===== src/rtl/lsu_pkg.sv =====
// Shared types and constants for the load/store memory port: FSM states,
// funct3 access-size codes and access classification helpers.
package lsu_pkg;

    typedef enum logic [1:0] {
        IDLE   = 2'd0,
        ACCESS = 2'd1,
        WRITE  = 2'd2,
        DONE   = 2'd3
    } state_t;

    localparam logic [2:0] F3_B  = 3'b000;
    localparam logic [2:0] F3_H  = 3'b001;
    localparam logic [2:0] F3_W  = 3'b010;
    localparam logic [2:0] F3_BU = 3'b100;
    localparam logic [2:0] F3_HU = 3'b101;

    // Byte and half accesses; every unlisted code behaves as a word.
    function automatic logic is_subword(input logic [2:0] f3);
        return (f3 == F3_B) || (f3 == F3_BU) || (f3 == F3_H) || (f3 == F3_HU);
    endfunction

    function automatic logic is_misaligned(input logic [2:0] f3, input logic [1:0] off);
        case (f3)
            F3_B, F3_BU: return 1'b0;
            F3_H, F3_HU: return off[0];
            default:     return off != 2'b00;
        endcase
    endfunction

endpackage


===== src/rtl/lsu_align.sv =====
// Combinational lane logic: little-endian load extraction with sign/zero
// extension, and byte/half lane merge of store data into a read word.
module lsu_align
    import lsu_pkg::*;
(
    input  logic [2:0]  funct3,
    input  logic [1:0]  off,
    input  logic [31:0] rd_word,
    input  logic [31:0] base,
    input  logic [31:0] wdata,
    output logic [31:0] load_data,
    output logic [31:0] store_word
);

    logic [7:0]  byte_val;
    logic [15:0] half_val;

    // Halves use only off[1], so an odd half address folds onto its even lane.
    assign byte_val = rd_word[{off, 3'b000} +: 8];
    assign half_val = rd_word[{off[1], 4'b0000} +: 16];

    always_comb begin
        // NOTE: every output gets a default first so no path can infer a latch.
        load_data  = rd_word;
        store_word = wdata;
        case (funct3)
            F3_B:    load_data = {{24{byte_val[7]}}, byte_val};
            F3_BU:   load_data = {24'h0, byte_val};
            F3_H:    load_data = {{16{half_val[15]}}, half_val};
            F3_HU:   load_data = {16'h0, half_val};
            default: ;
        endcase
        case (funct3)
            F3_B, F3_BU: begin
                store_word = base;
                store_word[{off, 3'b000} +: 8] = wdata[7:0];
            end
            F3_H, F3_HU: begin
                store_word = base;
                store_word[{off[1], 4'b0000} +: 16] = wdata[15:0];
            end
            default: ;
        endcase
    end

endmodule


===== src/rtl/lsu_mem_port.sv =====
// Multi-cycle load/store port onto a word-wide memory with read-modify-write
// for byte/half stores. Define LSU_MISALIGN_CHECK_EN to trap misaligned accesses.
module lsu_mem_port
    import lsu_pkg::*;
#(
    parameter int XLEN = 32
) (
    input  logic            clk,
    input  logic            rst,
    input  logic            req,
    input  logic            we,
    input  logic [2:0]      funct3,
    input  logic [XLEN-1:0] addr,
    input  logic [XLEN-1:0] wdata,
    output logic [XLEN-1:0] rdata,
    output logic            done,
    output logic            misaligned,
    output logic [XLEN-1:0] mem_A,
    output logic [XLEN-1:0] mem_WD,
    output logic            mem_WE,
    input  logic [XLEN-1:0] mem_RD
);

    state_t          state, state_next;
    logic [XLEN-1:0] addr_q, wdata_q, merge_q;
    logic [XLEN-1:0] load_data, store_word, word_addr;
    logic [2:0]      funct3_q;
    logic            we_q, write_en, accept, mis_hit;

    assign accept    = (state == IDLE) && req;
    assign word_addr = {addr_q[XLEN-1:2], 2'b00};

    lsu_align u_align (
        .funct3     (funct3_q),
        .off        (addr_q[1:0]),
        .rd_word    (mem_RD),
        .base       (merge_q),
        .wdata      (wdata_q),
        .load_data  (load_data),
        .store_word (store_word)
    );

`ifdef LSU_MISALIGN_CHECK_EN
    logic misaligned_q;

    assign mis_hit = is_misaligned(funct3, addr[1:0]);

    always_ff @(posedge clk) begin
        if (rst)         misaligned_q <= 1'b0;
        else if (accept) misaligned_q <= mis_hit;
    end

    assign misaligned = misaligned_q;
`else
    assign mis_hit    = 1'b0;
    assign misaligned = 1'b0;
`endif

    always_ff @(posedge clk) begin
        // NOTE: sequential state uses non-blocking assignments only.
        if (rst) state <= IDLE;
        else     state <= state_next;
    end

    always_ff @(posedge clk) begin
        if (rst) begin
            addr_q   <= '0;
            wdata_q  <= '0;
            merge_q  <= '0;
            funct3_q <= '0;
            we_q     <= 1'b0;
            rdata    <= '0;
        end else begin
            if (accept) begin
                addr_q   <= addr;
                wdata_q  <= wdata;
                funct3_q <= funct3;
                we_q     <= we;
                if (mis_hit) rdata <= '0;
            end
            if (state == ACCESS && !we_q) rdata   <= load_data;
            if (state == ACCESS && we_q)  merge_q <= mem_RD;
        end
    end

    always_comb begin
        state_next = state;
        write_en   = 1'b0;
        done       = 1'b0;
        mem_A      = '0;
        mem_WD     = '0;
        case (state)
            IDLE: begin
                if (req) state_next = mis_hit ? DONE : ACCESS;
            end
            ACCESS: begin
                mem_A = word_addr;
                if (we_q && !is_subword(funct3_q)) begin
                    write_en   = 1'b1;
                    mem_WD     = wdata_q;
                    state_next = DONE;
                end else if (we_q) begin
                    state_next = WRITE;
                end else begin
                    state_next = DONE;
                end
            end
            WRITE: begin
                mem_A      = word_addr;
                mem_WD     = store_word;
                write_en   = 1'b1;
                state_next = DONE;
            end
            DONE: begin
                done       = 1'b1;
                state_next = IDLE;
            end
            default: state_next = IDLE;
        endcase
    end

    // Gated by rst so a reset landing in WRITE cannot commit a partial store.
    assign mem_WE = write_en & ~rst;

endmodule


===== config.mk =====
export PLATFORM = ihp-sg13g2
export DESIGN_NAME = lsu_mem_port
export DESIGN_NICKNAME = d
export VERILOG_FILES = /design/src/rtl/lsu_pkg.sv /design/src/rtl/lsu_align.sv /design/src/rtl/lsu_mem_port.sv
export SDC_FILE = /design/constraint.sdc
export NUM_CORES = 1
export LEC_CHECK = 0
export BUFFER_PORTS_ARGS = -buffer_cell sg13g2_buf_2
export CORE_AREA = 22 22 181 184
export DETAILED_ROUTE_END_ITERATION = 10
export DIE_AREA = 0 0 203 206
export PLACE_DENSITY = 0.82
export SLEW_MARGIN = 40
export SYNTH_ARGS = -nofsm -noshare
export SYNTH_HDL_FRONTEND = slang
export SYNTH_SLANG_ARGS = --single-unit

===== constraint.sdc =====
create_clock -name clk -period 2.99 [get_ports clk]
set_input_delay 0.897 -clock clk [delete_from_list [all_inputs] [get_ports clk]]
set_output_delay 0.897 -clock clk [all_outputs]
set_load 0.01 [all_outputs]

* Yosys cells after proc, flatten, opt, wreduce, memory -nomap -nowiden
Index checks and enable logic that the tools add are counted.
Cells by class: multiplexer cells 15, reduce and logical (&&, ||, !) cells 14, magnitude comparators 0, shift operators 6, bitwise gates (word level) 2, add/subtract/negate cells 2, equality and inequality tests 7, $mul 0, divide/modulo/power cells 0
Operators by type and width (count):
- $pmux 32 s2 | 2
- $pmux 32 s4 | 1
- $mux 32 | 3
- $bwmux 32 | 2
- $shift 16x7->32 const A | 1
- $shift 8x7->32 const A | 1
- $shiftx 16x7->32 | 1
- $shiftx 32x6->16 | 1
- $shiftx 32x6->8 | 1
- $shiftx 8x7->32 | 1
- $neg 5->7 | 2
- $pmux 2 s4 | 1
- $eq 3x3->1 const B | 2
- $reduce_or 2->1 | 3
- $eq 2x2->1 const B | 2
- $logic_and 1x1->1 | 4
- $mux 1 | 4
- $eq 3x1->1 const B | 1
- $logic_not 3->1 | 1
- $logic_or 1x1->1 | 3
- $eq 2x1->1 const B | 1
- $logic_not 1->1 | 2
- $logic_not 2->1 | 1
- $mux 2 | 1
- 4 further kinds | 4
Storage, ports and cells: word-level logic and storage cells 53, bits of input ports 103, bits in latches 0, memories 0, memory bits (writable) 0, register bits after elaboration 134, memory bits (read-only) 0

* Longest topological paths before layout
Gate-level depths: netlist of run 1.
depth in word-level cells 9, gate-level depth with buffers 8

* Hierarchy
A second synthesis of run 1 with hierarchy kept.
Unflattened totals: cells, all modules 973, area, all modules 15534.5 um^2
Modules (own cells, without submodules):
- lsu_mem_port | times used 1, area each 12991.1 um^2, cells each 740
- lsu_align | times used 1, area each 2543.4 um^2, cells each 233

* Least setup slack after synthesis of run 1
No wires, ideal clock.
kind input port to output port, from in rst, to out mem_WE, stages on the path 3, setup slack 836 ps, arrival 1257 ps, required time 2093 ps, cells stage by stage buf_1 -> buf_1 -> a21oi_1
Between the ends: word-level cells in the longest chain between the ends 2
Ends and longest elaborated chain:
- start, declared | line lsu_mem_port.sv:9 | input logic rst,
- $not 1->1 | line lsu_mem_port.sv:123 | assign mem_WE = write_en & ~rst;
- $and 1x1->1 | line lsu_mem_port.sv:123
- end, declared | line lsu_mem_port.sv:20 | output logic mem_WE,
No other way between the ends.

* Worst setup path in the final report of run 1
from reg state[0], to out mem_A[10]
Between the ends: word-level cells in the longest chain between the ends 3, elaborated cells between the ends (all ways) 4, classes of those cells 2 x eq/ne; 1 x mux; 1 x reduce/logical
Ends and longest elaborated chain:
- start, declared | line lsu_mem_port.sv:24 | state_t state, state_next;
- start signal, assigned | line lsu_mem_port.sv:62 | else state <= state_next;
- $eq 2x1->1 or $eq 2x2->1 (tied branches) | line lsu_mem_port.sv:92 | case (state)
- $reduce_or 2->1 (no line) *
- $mux 32 * | line lsu_mem_port.sv:92
- end, declared | line lsu_mem_port.sv:18 | output logic [XLEN-1:0] mem_A,
Mark *: on every way between the ends. The rest lies on a longest branch, timed or not.

==> metrics.txt, run 1 <==
failing checks=fanout limit; status=finished, violations left; non-filler cells, final=1287; Warnings, synthesis=1; average cell area after synthesis=15.3 µm²; Max Cap Violations=0; Critical R2R Capture=rdata[2]; initial antenna violation count=0; crit-path cells=nor2b_2 -> nand2b_1 -> buf_1 -> buf_1 -> and2_1 -> buf_2; library cells used by synthesis=29; CP required=2090 ps; Remaining Overflow, GRT=0; Die W=203 µm; Tcrit/Tclk final=82.6%; hold depth=2; Core Area=25200 µm²; area share of the largest cell type after synthesis=48.1%; clock root buffer=buf_8; Buffers on Ports=198; sequential area share after synthesis=48.1%; CTS Hold Bufs=0; clock skew=13.0 ps; full die area=41800 µm²; post-CTS sizing=0; nets=1386; CTS tree=built; critical path endpoint category=primary output; Ports=202; CP delay by family, top=simple AND/OR/NAND/NOR gates; remaining antenna violation count=0; DRT Wirelength=33500 µm; htree depth=5; r2r worst-path depth=7; DP HPWL=27000 µm; Worst-Margin Slew=344 ps; FMAX=405 MHz; sequential share of power=48.9%; Worst Path Max Fanout=8; R2R Setup Slk=1420 ps; hold_sp=addr_q[17]; RSZ-0062 raised after global routing=no; dpl cells=1232; CP bufs+invs=3; hold endpoint=addr_q[17]; Synth Register Bits=134; Leak Pwr=586 nW; n_diodes=0; max-fanout violation count=1; Net Switching=0.00104 W; Pwr Density=309 nW/µm²; setup_tns=0 ps; end-of-flow core utilization=70.0%; P_int=0.00441 W; vias in the first global route=7342; Area contributors post-synth=dfrbpq_1, nand2_1, a21oi_1, a221oi_1, and2_1; die height=206 µm; Max stage delay on crit path=250 ps; Overall Power=0.00545 W; DR iter-0 viols=414; Tot GR Track Use=10.5%; Slew HR=86.3%; Max Root-Sink Buffers=3; Net Sw Frac=19.0%; Finished Cell Area=17700 µm²; wire length per cell=26.0 µm; final setup violating endpoints=0; cell row count=42; DR vias/cell=5.52; CTS clk-pin slew, worst paths=20 ps; worst-skew pair later-pin latency=370 ps; Post CTS Setup Buffer Count=0; CP arrival=1570 ps; # DRC=0; Tmin final=2470 ps; via count=7099; Clock Sinks=134; largest net degree at the start of global routing=17; leading area contributor after synthesis=dfrbpq_1; Slew Viols, Final=0; share of cells above drive strength 1=19.9%; Placed Area=16100 µm²; CP max-delay cell=dfrbpq_1; worst setup path class=flop to primary output; post-synthesis cell count=890; Area Overhead vs Synth=29.4%; CP startpoint=state[0]; Worst IR Drop VDD=6.16 mV; # Taps=0; gp weighted congestion=0.561; first-pass GRT wire length=50100 µm; Critical R2R Launch=funct3_q[0]; clock buffer count from CTS=49; Critical Path Most Common Cell=buf_1; Logic pwr share=10.0%; Clk pwr share=41.2%; Initial Utilization=54.1%; Hold Fails Final Rpt=0; commonest non-fill, non-tap cell in the layout=nand2_1; most frequent cells in the layout=nand2_1, buf_2, dfrbpq_1, tiehi, a21oi_1; CP startpoint kind=flop; HP Class=flop to flop; Netlist Area Pre-Place=13600 µm²; DRT Pass-1 Iters=4
==> state kept, by name, summed over array words and instances, names as in the netlist <==
name,flops
merge_q,32
state,2
funct3_q,3
rdata,32
addr_q,32
we_q,1
wdata_q,32
==> power groups by stage <==
stage	Sequential (W)	Clock, W	Combinational, W
after detailed placement	0.00268	0	0.000535
final	0.00266	0.00225	0.000543
after floorplan	0.00267	0	0.000368
after global placement	0.00268	0	0.000525
after CTS	0.00266	0.00226	0.000539
after global routing	0.00267	0.00234	0.000602
==> synth_stat cells, drive strengths merged <==
| cell type | n |
|---|---|
| inv | 51 |
| a21oi | 113 |
| buf | 87 |
| a221oi | 55 |
| mux2 | 18 |
| nand2b | 13 |
| and3 | 1 |
| nand3b | 10 |
| nor2b | 15 |
| nand3 | 11 |
| and2 | 50 |
| dfrbpq | 134 |
| tielo | 1 |
| o21ai | 26 |
| and4 | 1 |
| tiehi | 1 |
| nand4 | 1 |
| nor2 | 5 |
| nand2 | 257 |
| a22oi | 8 |
| a21o | 32 |
==> worst max-delay path by stage <==
stage	to	depth (start not counted)
5_1_grt	mem_WD[6]	5
3_3_place_gp	mem_WE	3
6_report	mem_A[10]	6
2_1_floorplan	mem_WE	3
4_1_cts	mem_A[10]	6
3_5_place_dp	mem_WE	3
==> final cells by class <==
cell class / count / area [µm²]
Timing Repair Buffer: 294 / 2490
Clock inverter: 6 / 32.7
Inverter: 51 / 278
Fill cell: 1207 / 7560
Clock buffer: 49 / 1500
Tie cell: 137 / 994
Multi-Input combinational cell: 616 / 5790
Sequential cell: 134 / 6560
==> logic make-up (layout without fill, tap and decap cells) <==
kind of cell           Yosys count  in the layout  share of synthesized area [%]
AO/OA/AOI/OAI                  234            234                           18.8
multiplexers                    18             18                           2.39
buffers and inverters          138            400                           9.31
AND/OR/NAND/NOR                364            364                           21.2
flip-flops                     134            134                           48.1
other                            2            137                          0.106
==> metal layers <==
metal   track usage (%)  routed length, µm  vias up
Metal5                0                  0        -
Metal4            0.375               1160        0
Metal3             16.9              15100      168
Metal2             26.0              17200     3192
Metal1                -                  -     3739
==> worst min-delay path, cell delays in order, from the launching register on <==
cell	delay, ps
dfrbpq_1	170
nand2_1	30
a21oi_1	50
==> per-stage QoR <==
step                      setup slack (ps)  hold slack, ps
after floorplan                        836             277
after global placement                 808             286
after detailed placement               810             289
after CTS                              505             296
after global routing                   349             309
final                                  519             293
No activity file was read; power rests on OpenSTA's default activity.
==> run 2, diff against run 1 <==
clock period = 2.6 ns   (was 2.99 ns; I/O delays follow)
==> run 2 against run 1 <==
  * Largest power group unchanged
  * Total power up 15%
  * The run still ends with fanout limit unresolved
  * Sequential share of layout area hardly changed
  * Clock power rose by 16%
  * Design area barely moved
  * Combinational power is 15% higher
==> metrics.txt, run 2 (same netlist as run 1, synthesis figures left out) <==
post-CTS sizing=0; final setup violating endpoints=0; Initial Utilization=54.1%; Worst IR Drop VDD=13.6 mV; Clock Sinks=134; most frequent cells in the layout=nand2_1, buf_2, dfrbpq_1, tiehi, a21oi_1; max-fanout violation count=1; CP delay by family, top=simple AND/OR/NAND/NOR gates; CTS clk-pin slew, worst paths=30 ps; worst-skew pair later-pin latency=370 ps; routed wl Metal3=15000 µm; CP arrival=1690 ps; clock skew=5.69 ps; share of cells above drive strength 1=20.0%; clock buffer count from CTS=49; Pwr Density=356 nW/µm²; Leak Pwr=581 nW; remaining antenna violation count=0; failing checks=fanout limit; DP HPWL=27800 µm; Max Root-Sink Buffers=3; worst setup path class=flop to primary output; Die W=203 µm; Tmin final=2470 ps; Area Overhead vs Synth=29.5%; Ports=202; Post CTS Setup Buffer Count=0; Slew HR=85.4%; critical path endpoint category=primary output; clock root buffer=buf_8; FMAX=405 MHz; Worst-Margin Slew=366 ps; Worst Path Max Fanout=8; Core Area=25200 µm²; cell row count=42; CP max-delay cell=nand3b_1; crit-path cells=buf_1 -> nand2b_1 -> nand3b_1 -> a221oi_1 -> a21o_1 -> buf_2; Metal2 Wirelength=17900 µm; RSZ-0062 raised after global routing=no; CTS tree=built; DR vias/cell=5.64; full die area=41800 µm²; CP startpoint kind=flop; wire length per cell=26.9 µm; Max Cap Violations=0; Hold Fails Final Rpt=0; via count=7267; HP Class=flop to flop; nets=1387; status=finished, violations left; CP required=1820 ps; htree depth=5; # DRC=0; largest net degree at the start of global routing=17; DR iter-0 viols=475; DRT Pass-1 Iters=5; Tcrit/Tclk final=95.0%; vias in the first global route=7349; CP bufs+invs=2; initial antenna violation count=0; Buffers on Ports=198; Tot GR Track Use=10.8%; Max stage delay on crit path=330 ps; setup_tns=0 ps; first-pass GRT wire length=51500 µm; die height=206 µm; Metal4 WL=1680 µm; CTS Hold Bufs=0; gp weighted congestion=0.560; Placed Area=16100 µm²; # Taps=0; DRT Wirelength=34600 µm; commonest non-fill, non-tap cell in the layout=nand2_1; Finished Cell Area=17700 µm²; Slew Viols, Final=0; n_diodes=0; Remaining Overflow, GRT=0
==> run 2: cell count changes in the layout (fill, tap and decap cells not counted) <==
cell,previous run,this run
buf_2,198,199
==> run 2: layout make-up <==
class | count | area, µm²
timing repair buffer | 295 | 2500
fill | 1227 | 7560
clock buffer | 49 | 1500
tie | 137 | 994
sequential | 134 | 6560
clock inverter | 6 | 32.7
multi-input combinational | 616 | 5790
inverter | 51 | 278
==> run 2: where the power goes <==
part / total (W) / internal, W / switching (W)
Combinational: 0.000626 / 0.000250 / 0.000376
Sequential: 0.00307 / 0.00300 / 0.0000695
Clock: 0.00260 / 0.00183 / 0.000770
Total: 0.00629 / 0.00508 / 0.00121
==> run 2: final timing paths <==
path,start,end,slack [ps],cells past startpoint
setup / recovery,addr_q[0],mem_WD[2],130,6
hold / removal,wdata_q[28],wdata_q[28],290,2
setup reg to reg,addr_q[0],rdata[3],870,7
hold reg to reg,wdata_q[28],wdata_q[28],290,2
==> run 2: worst reg2reg max path, stage delays in order (launching register included) <==
cell and delay (ps):
dfrbpq_1 250, buf_1 190, nor2b_2 200, buf_1 210
buf_1 240, mux2_1 230, a221oi_1 180, a221oi_1 100
==> run 2: layer usage <==
metal   part of all wire (%)  GRT usage [%]
Metal5                 0.035              0
Metal4                   4.8          0.718
Metal3                    43           16.8
Metal2                    52           27.1
==> run 2: through the flow <==
step	utilization, %	setup WS (ps)	hold slack, ps	instances	power, W
after floorplan	-	680	277	1025	0.00349
after global placement	64.0	627	284	1233	0.00369
after detailed placement	64.0	589	290	1233	0.00370
after CTS	70.0	144	297	1288	0.00630
after global routing	70.0	25.7	308	1288	0.00648
final	70.0	130	295	1288	0.00629
==> run 3, diff against run 2 <==
CORE_AREA = 22 22 204 207   (was 22 22 181 184)
DIE_AREA = 0 0 226 229   (was 0 0 203 206)
PLACE_DENSITY = default   (was 0.82)
==> run 3 against run 2 <==
  * The run still ends with fanout limit unresolved
  * Critical path type unchanged
  * Critical endpoint is now mem_A[19]
  * Design area is 0.17% higher
  * First-iteration DRC count fell by 3.6%
  * Highest routed layer is now Metal4
  * Combinational power barely moved
  * Worst hold slack barely moved
  * Clock power hardly changed
==> metrics.txt, run 3 (same netlist as run 1, synthesis figures left out) <==
full die area=51800 µm²; Tmin final=2390 ps; Placed Area=16200 µm²; most frequent cells in the layout=nand2_1, buf_2, dfrbpq_1, tiehi, a21oi_1; max-fanout violation count=1; die height=229 µm; # Taps=0; status=finished, violations left; DP HPWL=28500 µm; Hold Fails Final Rpt=0; FMAX=419 MHz; RSZ-0062 raised after global routing=no; hold depth=2; wire length per cell=27.2 µm; via count=7037; DRT Wirelength=35200 µm; failing checks=fanout limit; CP startpoint kind=flop; final setup violating endpoints=0; hold endpoint=wdata_q[29]; DRT Pass-1 Iters=4; vias in the first global route=7428; Remaining Overflow, GRT=0; Metal2 Wirelength=17200 µm; largest net degree at the start of global routing=17; Tcrit/Tclk final=91.8%; Core Area=33000 µm²; r2r worst-path depth=7; first-pass GRT wire length=52300 µm; initial antenna violation count=0; gp weighted congestion=0.587; # DRC=0; Post CTS Setup Buffer Count=0; Area Overhead vs Synth=29.7%; Tot GR Track Use=8.97%; Max Root-Sink Buffers=3; DR top layer=Metal4; Slew HR=87.6%; n_diodes=0; clock skew=6.07 ps; htree depth=5; Worst-Margin Slew=312 ps; cell row count=48; Initial Utilization=41.3%; CTS tree=built; Worst IR Drop VDD=4.25 mV; CTS clk-pin slew, worst paths=20 ps; Metal4 WL=718 µm; post-CTS sizing=0; Max Cap Violations=0; clock buffer count from CTS=49; Die W=226 µm; Finished Cell Area=17700 µm²; share of cells above drive strength 1=20.0%; critical path endpoint category=primary output; Critical R2R Capture=rdata[29]; Pwr Density=355 nW/µm²; Buffers on Ports=198; commonest non-fill, non-tap cell in the layout=nand2_1; filler cell count in the final layout=1970; CP required=1820 ps; Leak Pwr=1040 nW; hold_sp=wdata_q[29]; DR vias/cell=5.45; Critical R2R Launch=state[0]; setup_tns=0 ps; Slew Viols, Final=0; Ports=202; Worst Path Max Fanout=8; R2R Setup Slk=1090 ps; worst-skew pair later-pin latency=370 ps; CTS Hold Bufs=0; worst setup path class=flop to primary output; remaining antenna violation count=0; Overall Power=0.00629 W; CP arrival=1610 ps; HP Class=flop to flop; clock root buffer=buf_8; nets=1391; routed wl Metal3=17300 µm; DR iter-0 viols=458; Clock Sinks=134
[run 3: cell count changes in the layout (fill, tap and decap cells not counted), sizes merged]
| cell | before | now |
|---|---|---|
| buf | 344 | 348 |
[run 3: critical path, cell delays in order, from the launching register on]
cell and delay, ps:
dfrbpq_1 240, nor2b_2 200, nand2b_1 210, buf_1 200
buf_1 180, and2_1 130, buf_2 80
[run 3: per-layer routing]
metal | global-route usage [%] | vias up
Metal4 | 0 | 0
Metal3 | 15.7 | 119
Metal1 | - | 3753
Metal5 | 0 | -
Metal2 | 20.7 | 3165
[run 3: per-stage QoR]
step	hold WS, ps	worst slack [ps]	cells	util [%]
3_5_place_dp	291	602	1237	49.0
6_report	295	213	1292	53.6
3_3_place_gp	285	627	1237	49.0
4_1_cts	298	214	1292	53.6
5_1_grt	309	86.6	1292	53.6
2_1_floorplan	277	680	1025	-
[run 3: how the worst max path moves through the flow]
stage | from | endpoint | slack [ps] | cells past startpoint
after global routing | state[0] | mem_A[19] | 90 | 6
after CTS | state[0] | mem_A[19] | 210 | 6
after floorplan | rst | mem_WE | 680 | 3
after detailed placement | rst | rdata[17] | 600 | 8
final | state[0] | mem_A[19] | 210 | 6
after global placement | rst | rdata[16] | 630 | 8
[run 3: area by class of cell]
class	instances	area [µm²]	share of cell area, %
tie	137	994	5.62
clock inverter	6	32.7	0.185
multi-input combinational	616	5790	32.7
sequential	134	6560	37.1
clock buffer	49	1500	8.50
timing repair buffer	299	2530	14.3
inverter	51	278	1.57
[run 3: where the power goes]
group / total, W / internal (W) / switching (W)
Clock: 0.00260 / 0.00183 / 0.000768
Sequential: 0.00307 / 0.00300 / 0.0000682
Combinational: 0.000628 / 0.000252 / 0.000376
